===== config.mk =====
export PLATFORM = ihp-sg13g2
export DESIGN_NAME = al_accel_acc_quant
export DESIGN_NICKNAME = d
export VERILOG_FILES = /design/src/rtl/al_accel_pkg.sv /design/src/rtl/al_accel_requant.sv /design/src/rtl/al_accel_acc_quant.sv
export SDC_FILE = /design/constraint.sdc
export NUM_CORES = 2
export LEC_CHECK = 0
export BUFFER_PORTS_ARGS = -buffer_cell sg13g2_buf_2
export CORE_MARGIN = 20
export CORE_UTILIZATION = 60
export DETAILED_ROUTE_END_ITERATION = 8
export GPL_TIMING_DRIVEN = 0
export PLACE_DENSITY = 0.76
export SLEW_MARGIN = 15
export SYNTH_ARGS = -nofsm -noshare
export SYNTH_HDL_FRONTEND = slang
export SYNTH_SLANG_ARGS = --single-unit

===== constraint.sdc =====
create_clock -name clk -period 6.25 [get_ports clk]
set_input_delay 0.3125 -clock clk [delete_from_list [all_inputs] [get_ports clk]]
set_output_delay 0.3125 -clock clk [all_outputs]
set_load 0.03 [all_outputs]

===== src/rtl/al_accel_pkg.sv =====
// al_accel_pkg -- shared constants for the accumulate/requantize block.
//   * FSM state encoding (IDLE, ACC, MUL, RND, OUT)
//   * datapath widths: 32-bit accumulator, 8-bit data, 64-bit product
//   * Q31 fixed-point shift constant
//   * acc_add(): one accumulate step. It saturates when AL_ACCEL_ACC_SAT_EN
//     is defined and wraps modulo 2^32 otherwise.
package al_accel_pkg;

  localparam int ACC_W     = 32;
  localparam int DATA_W    = 8;
  localparam int PROD_W    = 64;
  localparam int Q31_SHIFT = 31;

  localparam int ST_W = 3;
  localparam logic [ST_W-1:0] ST_IDLE = 3'd0;
  localparam logic [ST_W-1:0] ST_ACC  = 3'd1;
  localparam logic [ST_W-1:0] ST_MUL  = 3'd2;
  localparam logic [ST_W-1:0] ST_RND  = 3'd3;
  localparam logic [ST_W-1:0] ST_OUT  = 3'd4;

  localparam logic signed [ACC_W-1:0] ACC_MAX = {1'b0, {(ACC_W-1){1'b1}}};
  localparam logic signed [ACC_W-1:0] ACC_MIN = {1'b1, {(ACC_W-1){1'b0}}};

  function automatic logic signed [ACC_W-1:0] acc_add(
    input logic signed [ACC_W-1:0] a,
    input logic signed [ACC_W-1:0] b
  );
`ifdef AL_ACCEL_ACC_SAT_EN
    logic signed [ACC_W:0] s;
    s = {a[ACC_W-1], a} + {b[ACC_W-1], b};
    // The sign bit and the carry bit differ only when the sum overflowed.
    if (s[ACC_W] != s[ACC_W-1]) return s[ACC_W] ? ACC_MIN : ACC_MAX;
    return s[ACC_W-1:0];
`else
    return a + b;
`endif
  endfunction

endpackage


===== src/rtl/al_accel_requant.sv =====
// al_accel_requant -- the MUL / RND / clamp datapath for one output pixel.
//   clk, resetn            : clock, synchronous active-low reset
//   mul_en, rnd_en, out_en : one-hot stage strobes from the controlling FSM
//   acc                    : final signed accumulator value
//   mult, shift            : Q31 multiplier and extra right shift (latched)
//   offset                 : output zero point (latched)
//   act_min, act_max       : clamp bounds (latched)
//   out_data, out_vld      : int8 result (held until next OUT), 1-cycle valid
module al_accel_requant
  import al_accel_pkg::*;
(
  input  logic                     clk,
  input  logic                     resetn,
  input  logic                     mul_en,
  input  logic                     rnd_en,
  input  logic                     out_en,
  input  logic signed [ACC_W-1:0]  acc,
  input  logic signed [ACC_W-1:0]  mult,
  input  logic [4:0]               shift,
  input  logic signed [DATA_W-1:0] offset,
  input  logic signed [DATA_W-1:0] act_min,
  input  logic signed [DATA_W-1:0] act_max,
  output logic signed [DATA_W-1:0] out_data,
  output logic                     out_vld
);

  logic signed [PROD_W-1:0] prod;
  logic signed [PROD_W-1:0] v;

  logic        [5:0]        s;
  logic signed [PROD_W-1:0] acc_ext, mult_ext, round_c, v_next;
  logic signed [PROD_W-1:0] off_ext, min_ext, max_ext;
  logic signed [DATA_W-1:0] clamped;

  // NOTE: every always_comb output gets a default assignment first, so no
  // path through the block can leave a value unassigned and infer a latch.
  always_comb begin
    acc_ext  = {{(PROD_W-ACC_W){acc[ACC_W-1]}}, acc};
    mult_ext = {{(PROD_W-ACC_W){mult[ACC_W-1]}}, mult};
    off_ext  = {{(PROD_W-DATA_W){offset[DATA_W-1]}}, offset};
    min_ext  = {{(PROD_W-DATA_W){act_min[DATA_W-1]}}, act_min};
    max_ext  = {{(PROD_W-DATA_W){act_max[DATA_W-1]}}, act_max};
    s        = 6'(Q31_SHIFT) + {1'b0, shift};
    // s is at least 31, so s-1 never underflows; this adds half an LSB.
    round_c  = 64'sd1 <<< (s - 6'd1);
    v_next   = ((prod + round_c) >>> s) + off_ext;

    // min(max(v, act_min), act_max): if the bounds are inverted, act_max wins.
    clamped = v[DATA_W-1:0];
    if (v < min_ext)      clamped = (act_min > act_max) ? act_max : act_min;
    else if (v > max_ext) clamped = act_max;
  end

  // NOTE: reset is sampled synchronously inside the clocked block, and all
  // state is updated with non-blocking assignments.
  always_ff @(posedge clk) begin
    if (!resetn) begin
      prod     <= '0;
      v        <= '0;
      out_data <= '0;
      out_vld  <= 1'b0;
    end else begin
      out_vld <= out_en;
      if (mul_en) prod     <= acc_ext * mult_ext;
      if (rnd_en) v        <= v_next;
      if (out_en) out_data <= clamped;
    end
  end

endmodule


===== src/rtl/al_accel_acc_quant.sv =====
// al_accel_acc_quant -- accumulates cfg_num_ch PU partial sums onto a bias,
// then requantizes the result to int8 (Q31 multiply, rounding shift, zero
// point, clamp).
//   clk, resetn       : clock, synchronous active-low reset
//   start             : 1-cycle pulse in IDLE; latches cfg_* and starts a pixel
//   cfg_num_ch        : number of partial sums to accumulate (0 allowed)
//   cfg_bias          : initial accumulator value
//   cfg_mult/shift    : Q31 multiplier and extra right shift
//   cfg_out_offset    : output zero point
//   cfg_act_min/max   : clamp bounds
//   acc_in, acc_vld   : partial sum stream from the PU
//   out_data, out_vld : int8 result and its 1-cycle valid strobe
//   busy              : high outside IDLE
//   drop_err          : sticky flag; an acc_vld arrived outside ACC
// Build option: AL_ACCEL_ACC_SAT_EN selects a saturating accumulator
// (the default build wraps).
module al_accel_acc_quant
  import al_accel_pkg::*;
(
  input  logic                     clk,
  input  logic                     resetn,
  input  logic                     start,
  input  logic [15:0]              cfg_num_ch,
  input  logic signed [ACC_W-1:0]  cfg_bias,
  input  logic signed [ACC_W-1:0]  cfg_mult,
  input  logic [4:0]               cfg_shift,
  input  logic signed [DATA_W-1:0] cfg_out_offset,
  input  logic signed [DATA_W-1:0] cfg_act_min,
  input  logic signed [DATA_W-1:0] cfg_act_max,
  input  logic signed [ACC_W-1:0]  acc_in,
  input  logic                     acc_vld,
  output logic signed [DATA_W-1:0] out_data,
  output logic                     out_vld,
  output logic                     busy,
  output logic                     drop_err
);

  logic [ST_W-1:0]          state;
  logic signed [ACC_W-1:0]  acc;
  logic [15:0]              cnt;
  logic [15:0]              num_ch_q;
  logic signed [ACC_W-1:0]  mult_q;
  logic [4:0]               shift_q;
  logic signed [DATA_W-1:0] off_q, min_q, max_q;

  assign busy = (state != ST_IDLE);

  always_ff @(posedge clk) begin
    if (!resetn) begin
      state    <= ST_IDLE;
      acc      <= '0;
      cnt      <= '0;
      drop_err <= 1'b0;
      num_ch_q <= '0;
      mult_q   <= '0;
      shift_q  <= '0;
      off_q    <= '0;
      min_q    <= '0;
      max_q    <= '0;
    end else begin
      // A dropped acc_vld in the start cycle wins over the clear from start.
      if (acc_vld && state != ST_ACC)        drop_err <= 1'b1;
      else if (start && state == ST_IDLE)    drop_err <= 1'b0;

      case (state)
        ST_IDLE: if (start) begin
          num_ch_q <= cfg_num_ch;
          mult_q   <= cfg_mult;
          shift_q  <= cfg_shift;
          off_q    <= cfg_out_offset;
          min_q    <= cfg_act_min;
          max_q    <= cfg_act_max;
          acc      <= cfg_bias;
          cnt      <= '0;
          state    <= (cfg_num_ch != 16'd0) ? ST_ACC : ST_MUL;
        end
        ST_ACC: if (acc_vld) begin
          acc <= acc_add(acc, acc_in);
          cnt <= cnt + 16'd1;
          if (cnt + 16'd1 == num_ch_q) state <= ST_MUL;
        end
        ST_MUL:  state <= ST_RND;
        ST_RND:  state <= ST_OUT;
        ST_OUT:  state <= ST_IDLE;
        default: state <= ST_IDLE;
      endcase
    end
  end

  al_accel_requant u_requant (
    .clk      (clk),
    .resetn   (resetn),
    .mul_en   (state == ST_MUL),
    .rnd_en   (state == ST_RND),
    .out_en   (state == ST_OUT),
    .acc      (acc),
    .mult     (mult_q),
    .shift    (shift_q),
    .offset   (off_q),
    .act_min  (min_q),
    .act_max  (max_q),
    .out_data (out_data),
    .out_vld  (out_vld)
  );

endmodule


==> Word level (Yosys, flattened, before mapping) <==
Cells that the tools add are included.
{ "classes": {"n_mul": 1, "n_addsub": 6, "shift": 2, "order_cmp": 3, "n_mux": 16, "reduce_logical": 10, "eq_ne": 9} }
{ "ops": {"columns": ["op", "count"], "rows": [
  ["$add 64x64->64", 1],
  ["$add 64x8->64", 1],
  ["$gt 64x8->1", 1],
  ["$lt 64x8->1", 1],
  ["$mul 32x32->64", 1],
  ["$mux 32", 2],
  ["$pmux 32 s2", 1],
  ["$sshl 2x6->64 const A", 1],
  ["$sshr 64x6->64", 1],
  ["$add 32x32->32", 1],
  ["$mux 16", 2],
  ["$pmux 16 s2", 1],
  ["$mux 8", 3],
  ["$add 16x1->16 const B", 1],
  ["$eq 16x16->1", 1],
  ["$reduce_bool 16->1", 1],
  ["$pmux 3 s4", 1],
  ["$mux 3", 3],
  ["$gt 8x8->1", 1],
  ["$add 5x5->6 const A", 1],
  ["$eq 3x2->1 const B", 2],
  ["$ne 2x2->1 const B", 3],
  ["$reduce_and 3->1", 2],
  ["$sub 6x1->6 const B", 1],
  ["10 further kinds", 13]
]} }
{ "word_totals": {"regBits": 266, "elab_cells": 61} }

==> Depth between registers and ports, before layout <==
{ "depth": {"word_depth": 6, "ltp_mapped": 56, "ltp_nobuf": 39} }

==> Cells and area by module <==
From an unflattened synthesis, not the netlist that was laid out.
{ "unflattened": {"cells_unflattened": 11444, "hier_area_um2": 128023.8} }
{ "modules_own_cells": {"columns": ["module", "area_each_um2", "instances", "cells_per_inst"], "rows": [
  ["al_accel_requant", 113204.5, 1, 10495],
  ["al_accel_acc_quant", 14819.2, 1, 949]
]} }

==> Worst setup path after synthesis <==
Ideal clock, no wire load.
{ "synth_path": {"kind": "register to register", "startpoint": "reg shift_q[2]", "endpoint": "reg u_requant.v[29]", "slack_ns": 0.651, "required_ns": 6.124, "t_arrival_ns": 5.473, "path_stages_with_launch": 55, "setup_ns": 0.126, "cell_sequence": "dfrbpq_1 -> buf_8 -> or3_1 -> buf_2 -> a21oi_2 -> and4_1 -> a22oi_1 -> buf_4 -> nand2b_1 -> buf_4 -> a221oi_1 -> buf_2 -> o21ai_1 -> buf_2 -> a221oi_1 -> o21ai_1 -> buf_4 -> o21ai_1 -> [19 not listed] -> buf_1 -> nand3_1 -> and2_1 -> o21ai_1 -> buf_2 -> a21oi_1 -> nor2_2 -> a21o_1 -> inv_1 -> nor2_1 -> o21ai_1 -> buf_4 -> o21ai_1 -> buf_2 -> mux2_1 -> xnor2_1 -> nand2_1 -> a21oi_1"} }
{ "synth_between": {"elab_chain_cells": 6} }
{ "synth_rtl": {"columns": ["element", "line_no", "source"], "rows": [
  ["from (decl)", "al_accel_acc_quant.sv:43", "logic [4:0] shift_q;"],
  ["from (signal assigned)", "al_accel_acc_quant.sv:69", "shift_q <= cfg_shift;"],
  ["$add 5x5->6 *", "al_accel_requant.sv:43", "s = 6'(Q31_SHIFT) + {1'b0, shift};"],
  ["$sub 6x1->6", "al_accel_requant.sv:45", "round_c = 64'sd1 <<< (s - 6'd1);"],
  ["$sshl 2x6->64", "al_accel_requant.sv:45", null],
  ["$add 64x64->64", "al_accel_requant.sv:46", "v_next = ((prod + round_c) >>> s) + off_ext;"],
  ["$sshr 64x6->64 *", "al_accel_requant.sv:46", null],
  ["$add 64x8->64 *", "al_accel_requant.sv:46", null],
  ["to (signal assigned)", "al_accel_requant.sv:65", "if (rnd_en) v <= v_next;"],
  ["to (decl)", "al_accel_requant.sv:28", "logic signed [PROD_W-1:0] v;"]
]} }
Every way passes the cells marked *; elsewhere a longest branch is shown, timed or not.
A chain may end at the register's enable or synchronous reset.

==> Final worst setup path <==
{ "layout_path": {"startpoint": "reg mult_q[14]", "endpoint": "reg u_requant.prod[61]"} }
{ "layout_between": {"elab_chain_cells": 1} }
{ "layout_rtl": {"columns": ["element", "line_no", "source"], "rows": [
  ["from (decl)", "al_accel_acc_quant.sv:42", "logic signed [ACC_W-1:0] mult_q;"],
  ["from (signal assigned)", "al_accel_acc_quant.sv:68", "mult_q <= cfg_mult;"],
  ["$mul 32x32->64", "al_accel_requant.sv:64", "if (mul_en) prod <= acc_ext * mult_ext;"],
  ["to (signal assigned)", "al_accel_requant.sv:64", null],
  ["to (decl)", "al_accel_requant.sv:27", "logic signed [PROD_W-1:0] prod;"]
]} }
Every way passes these cells.

==> impl_metrics.toml <==
[global_route]
grt_antenna_before_repair = 0
first_global_vias = 81888
grt_max_degree = 9
grt_pass1_wl_mm = 633
grt.overflow.total = 0
track_usage_pct = 21.4

[synthesis]
synth_top_flop_cell = "dfrbpq_1"
synth_area_mm2 = 0.132
yosysSeqAreaShare_pct = 8.54
synth.avg_cell_area_um2 = 10.9
synth-seq-cells = 230
synth_warnings = 1
synth_top_area_share_pct = 18.2
yosysMostFrequentCell = "nand2_1"
synth_area_leaders = "xnor2_1, nand2_1, dfrbpq_1, o21ai_1, xor2_1"
synth_cells = 12086
yosysTopAreaCell = "xnor2_1"
synthTopCellsByCount = "nand2_1, xnor2_1, o21ai_1, buf_1, nor2_1"
yosys.cell_types.count = 39

[finish]
drive_gt1_share_pct = 11.6
syn_to_final_growth_pct = 17.6
fin_util_pct = 71.2
nets = 14092

[drt]
drt-initial-drc-count = 10194
drc = 0
wl_mm = 463
antenna_left = 0
post_drt_wl_per_cell_um = 33.2
vias = 94613
vias_per_cell = 6.78
dr.pass1.iters = 9

[min_path]
min-delay-start = "acc_vld"
worstHoldPathType = "in -> reg"

[critical_path]
cp-start-kind = "register"
rrSetupSlack_ns = -1.12
cpMostUsedCell = "o21ai_1"
cp-end-kind = "register"
crit_required_ns = 6.39
rr_startpoint = "mult_q[14]"
worstSetupStartpoint = "mult_q[14]"
worst_path_max_delay_cell = "o21ai_1"
cpPeakStageDelay_ns = 0.31
cp_max_fo = 8
crit_type = "reg -> reg"
arrival_ns = 7.51

[die]
taps = 0
initial_core_util_pct = 60.6
coreArea_mm2 = 0.218
row_count = 123
die_w_um = 509
pin_count = 156
dieArea_mm2 = 0.259
die_h_um = 509

[sta]
finalClockSkew_ns = 0.0138
tns_ns = -8.99
drv_fanout = 0
maxSlewViolCount = 0
setup_ws_ns = -1.12
worst_pin_slew_ns = 0.632
grt_setup_unrepaired = "yes"
relSlewSlack_pct = 74.8
setup_viol = 15
period_minus_slack_ns = 7.37
finalHoldViolCount = 0
timing.fmax_mhz = 136
period_share_pct = 118

[job]
maxCapViolCount = 0

[power_and_ir_drop]
p_leak_nw = 4940
vdd_ir_drop_max_v = 0.00503
power_density_mw_per_mm2 = 93.5

[status]
status = "complete, but fails checks"
failed_checks = "negative setup slack"

[placed_design]
place_congestion = 0.648
hpwlAfterDp_mm = 378
portBuffers = 144
post-place-ws_ns = -2.99

[clock_network]
clock_path_buffers = 3
clk_pin_slew_ns = 0.03
htree_levels = 3
insertion_delay_ns = 0.28
clock-sinks = 230
clockRootBuffer = "buf_16"
cts_buffers = 38
cts_tree = "built"
## registers in the layout (all words and copies together), names as in the netlist
register and count:
shift_q 5, u_requant.prod 58, drop_err 1, cnt 16, mult_q 32, u_requant.out_data 8
state 3, min_q 8, max_q 8, u_requant.v 34, off_q 8, u_requant.out_vld 1
acc 32, num_ch_q 16
## layout by cell type (no fill, tap or decap), types with 83 or more instances in the layout
| cell type | n |
|---|---|
| nand2_1 | 1798 |
| dfrbpq_1 | 216 |
| nor2b_1 | 152 |
| o21ai_1 | 1195 |
| buf_16 | 103 |
| mux2_1 | 135 |
| and2_1 | 378 |
| a21oi_1 | 739 |
| buf_1 | 1911 |
| xnor2_1 | 1652 |
| a21o_1 | 272 |
| xor2_1 | 600 |
| buf_2 | 603 |
| tiehi | 230 |
| a22oi_1 | 326 |
| nand2b_1 | 248 |
| buf_4 | 275 |
| nand3_1 | 220 |
| nor3_1 | 187 |
| inv_1 | 266 |
| buf_8 | 339 |
| nand4_1 | 250 |
| a221oi_1 | 101 |
| nor2_1 | 886 |
| or2_1 | 270 |
| and3_1 | 83 |
## final cells by class
type / count / area (um2)
Timing Repair Buffer: 1639 / 17300
Sequential cell: 230 / 11300
Inverter: 271 / 1490
Tie cell: 230 / 1670
Antenna cell: 1 / 5.44
Multi-Input combinational cell: 9986 / 105000
Clock inverter: 2 / 10.9
Clock buffer: 41 / 1860
Buffer: 1551 / 16800
Fill cell: 11167 / 62700
## timing repair
action                                 CTS  global route
setup endpoints to repair               75            56
pin swaps                              247           667
setup buffers                          461           533
endpoints found under the hold margin    0             0
hold buffers                             0             0
resized for setup                      523           860
## report_power, final
group | internal, mW | total, mW | switching (mW)
Clock | 0.956 | 1.48 | 0.519
Sequential | 2.21 | 2.27 | 0.0586
Combinational | 4.37 | 10.8 | 6.38
## routing by layer
layer	wire, um	track usage [%]	part of all wire, %	vias to the layer above
Metal5	16300	2.05	3.5	-
Metal4	83100	7.18	18	944
Metal3	187000	32.8	40	8366
Metal2	177000	45.3	38	42046
Metal1	-	-	-	43257
## worst max-delay path: cells and delay by family (launching register included)
family / cells / cell delay, ns
compound gates: 21 / 2.86
buf+inv: 16 / 2.06
xor+xnor: 8 / 1.17
simple gates: 8 / 0.92
flops: 1 / 0.20
## kinds of logic after synthesis
kind of cell	after synthesis	synth area share, %
compound gates	2709	20.3
flops	230	8.54
mux	158	2.52
buf+inv	1869	13.0
other cells	1	0.00550
simple gates	4867	30.8
xor+xnor	2252	24.8
## stage by stage
step           hold WS (ns)  std cells  total power, mW  instance area (um2)
6_report              0.284      13951             14.5               155000
5_1_grt               0.231      13950             15.2               155000
3_5_place_dp          0.294      13054             11.4               139000
3_3_place_gp          0.283      12459             10.8               135000
2_1_floorplan         0.273      12315             8.65               134000
4_1_cts               0.224      13556             13.3               147000
## worst paths after layout
kind	to	depth (start not counted)
worst min register to register	u_requant.v[11]	2
worst max-delay path	u_requant.prod[61]	53
worst min-delay path	drop_err	3
worst max register to register	u_requant.prod[61]	53
(Power assumes the default switching activity.)
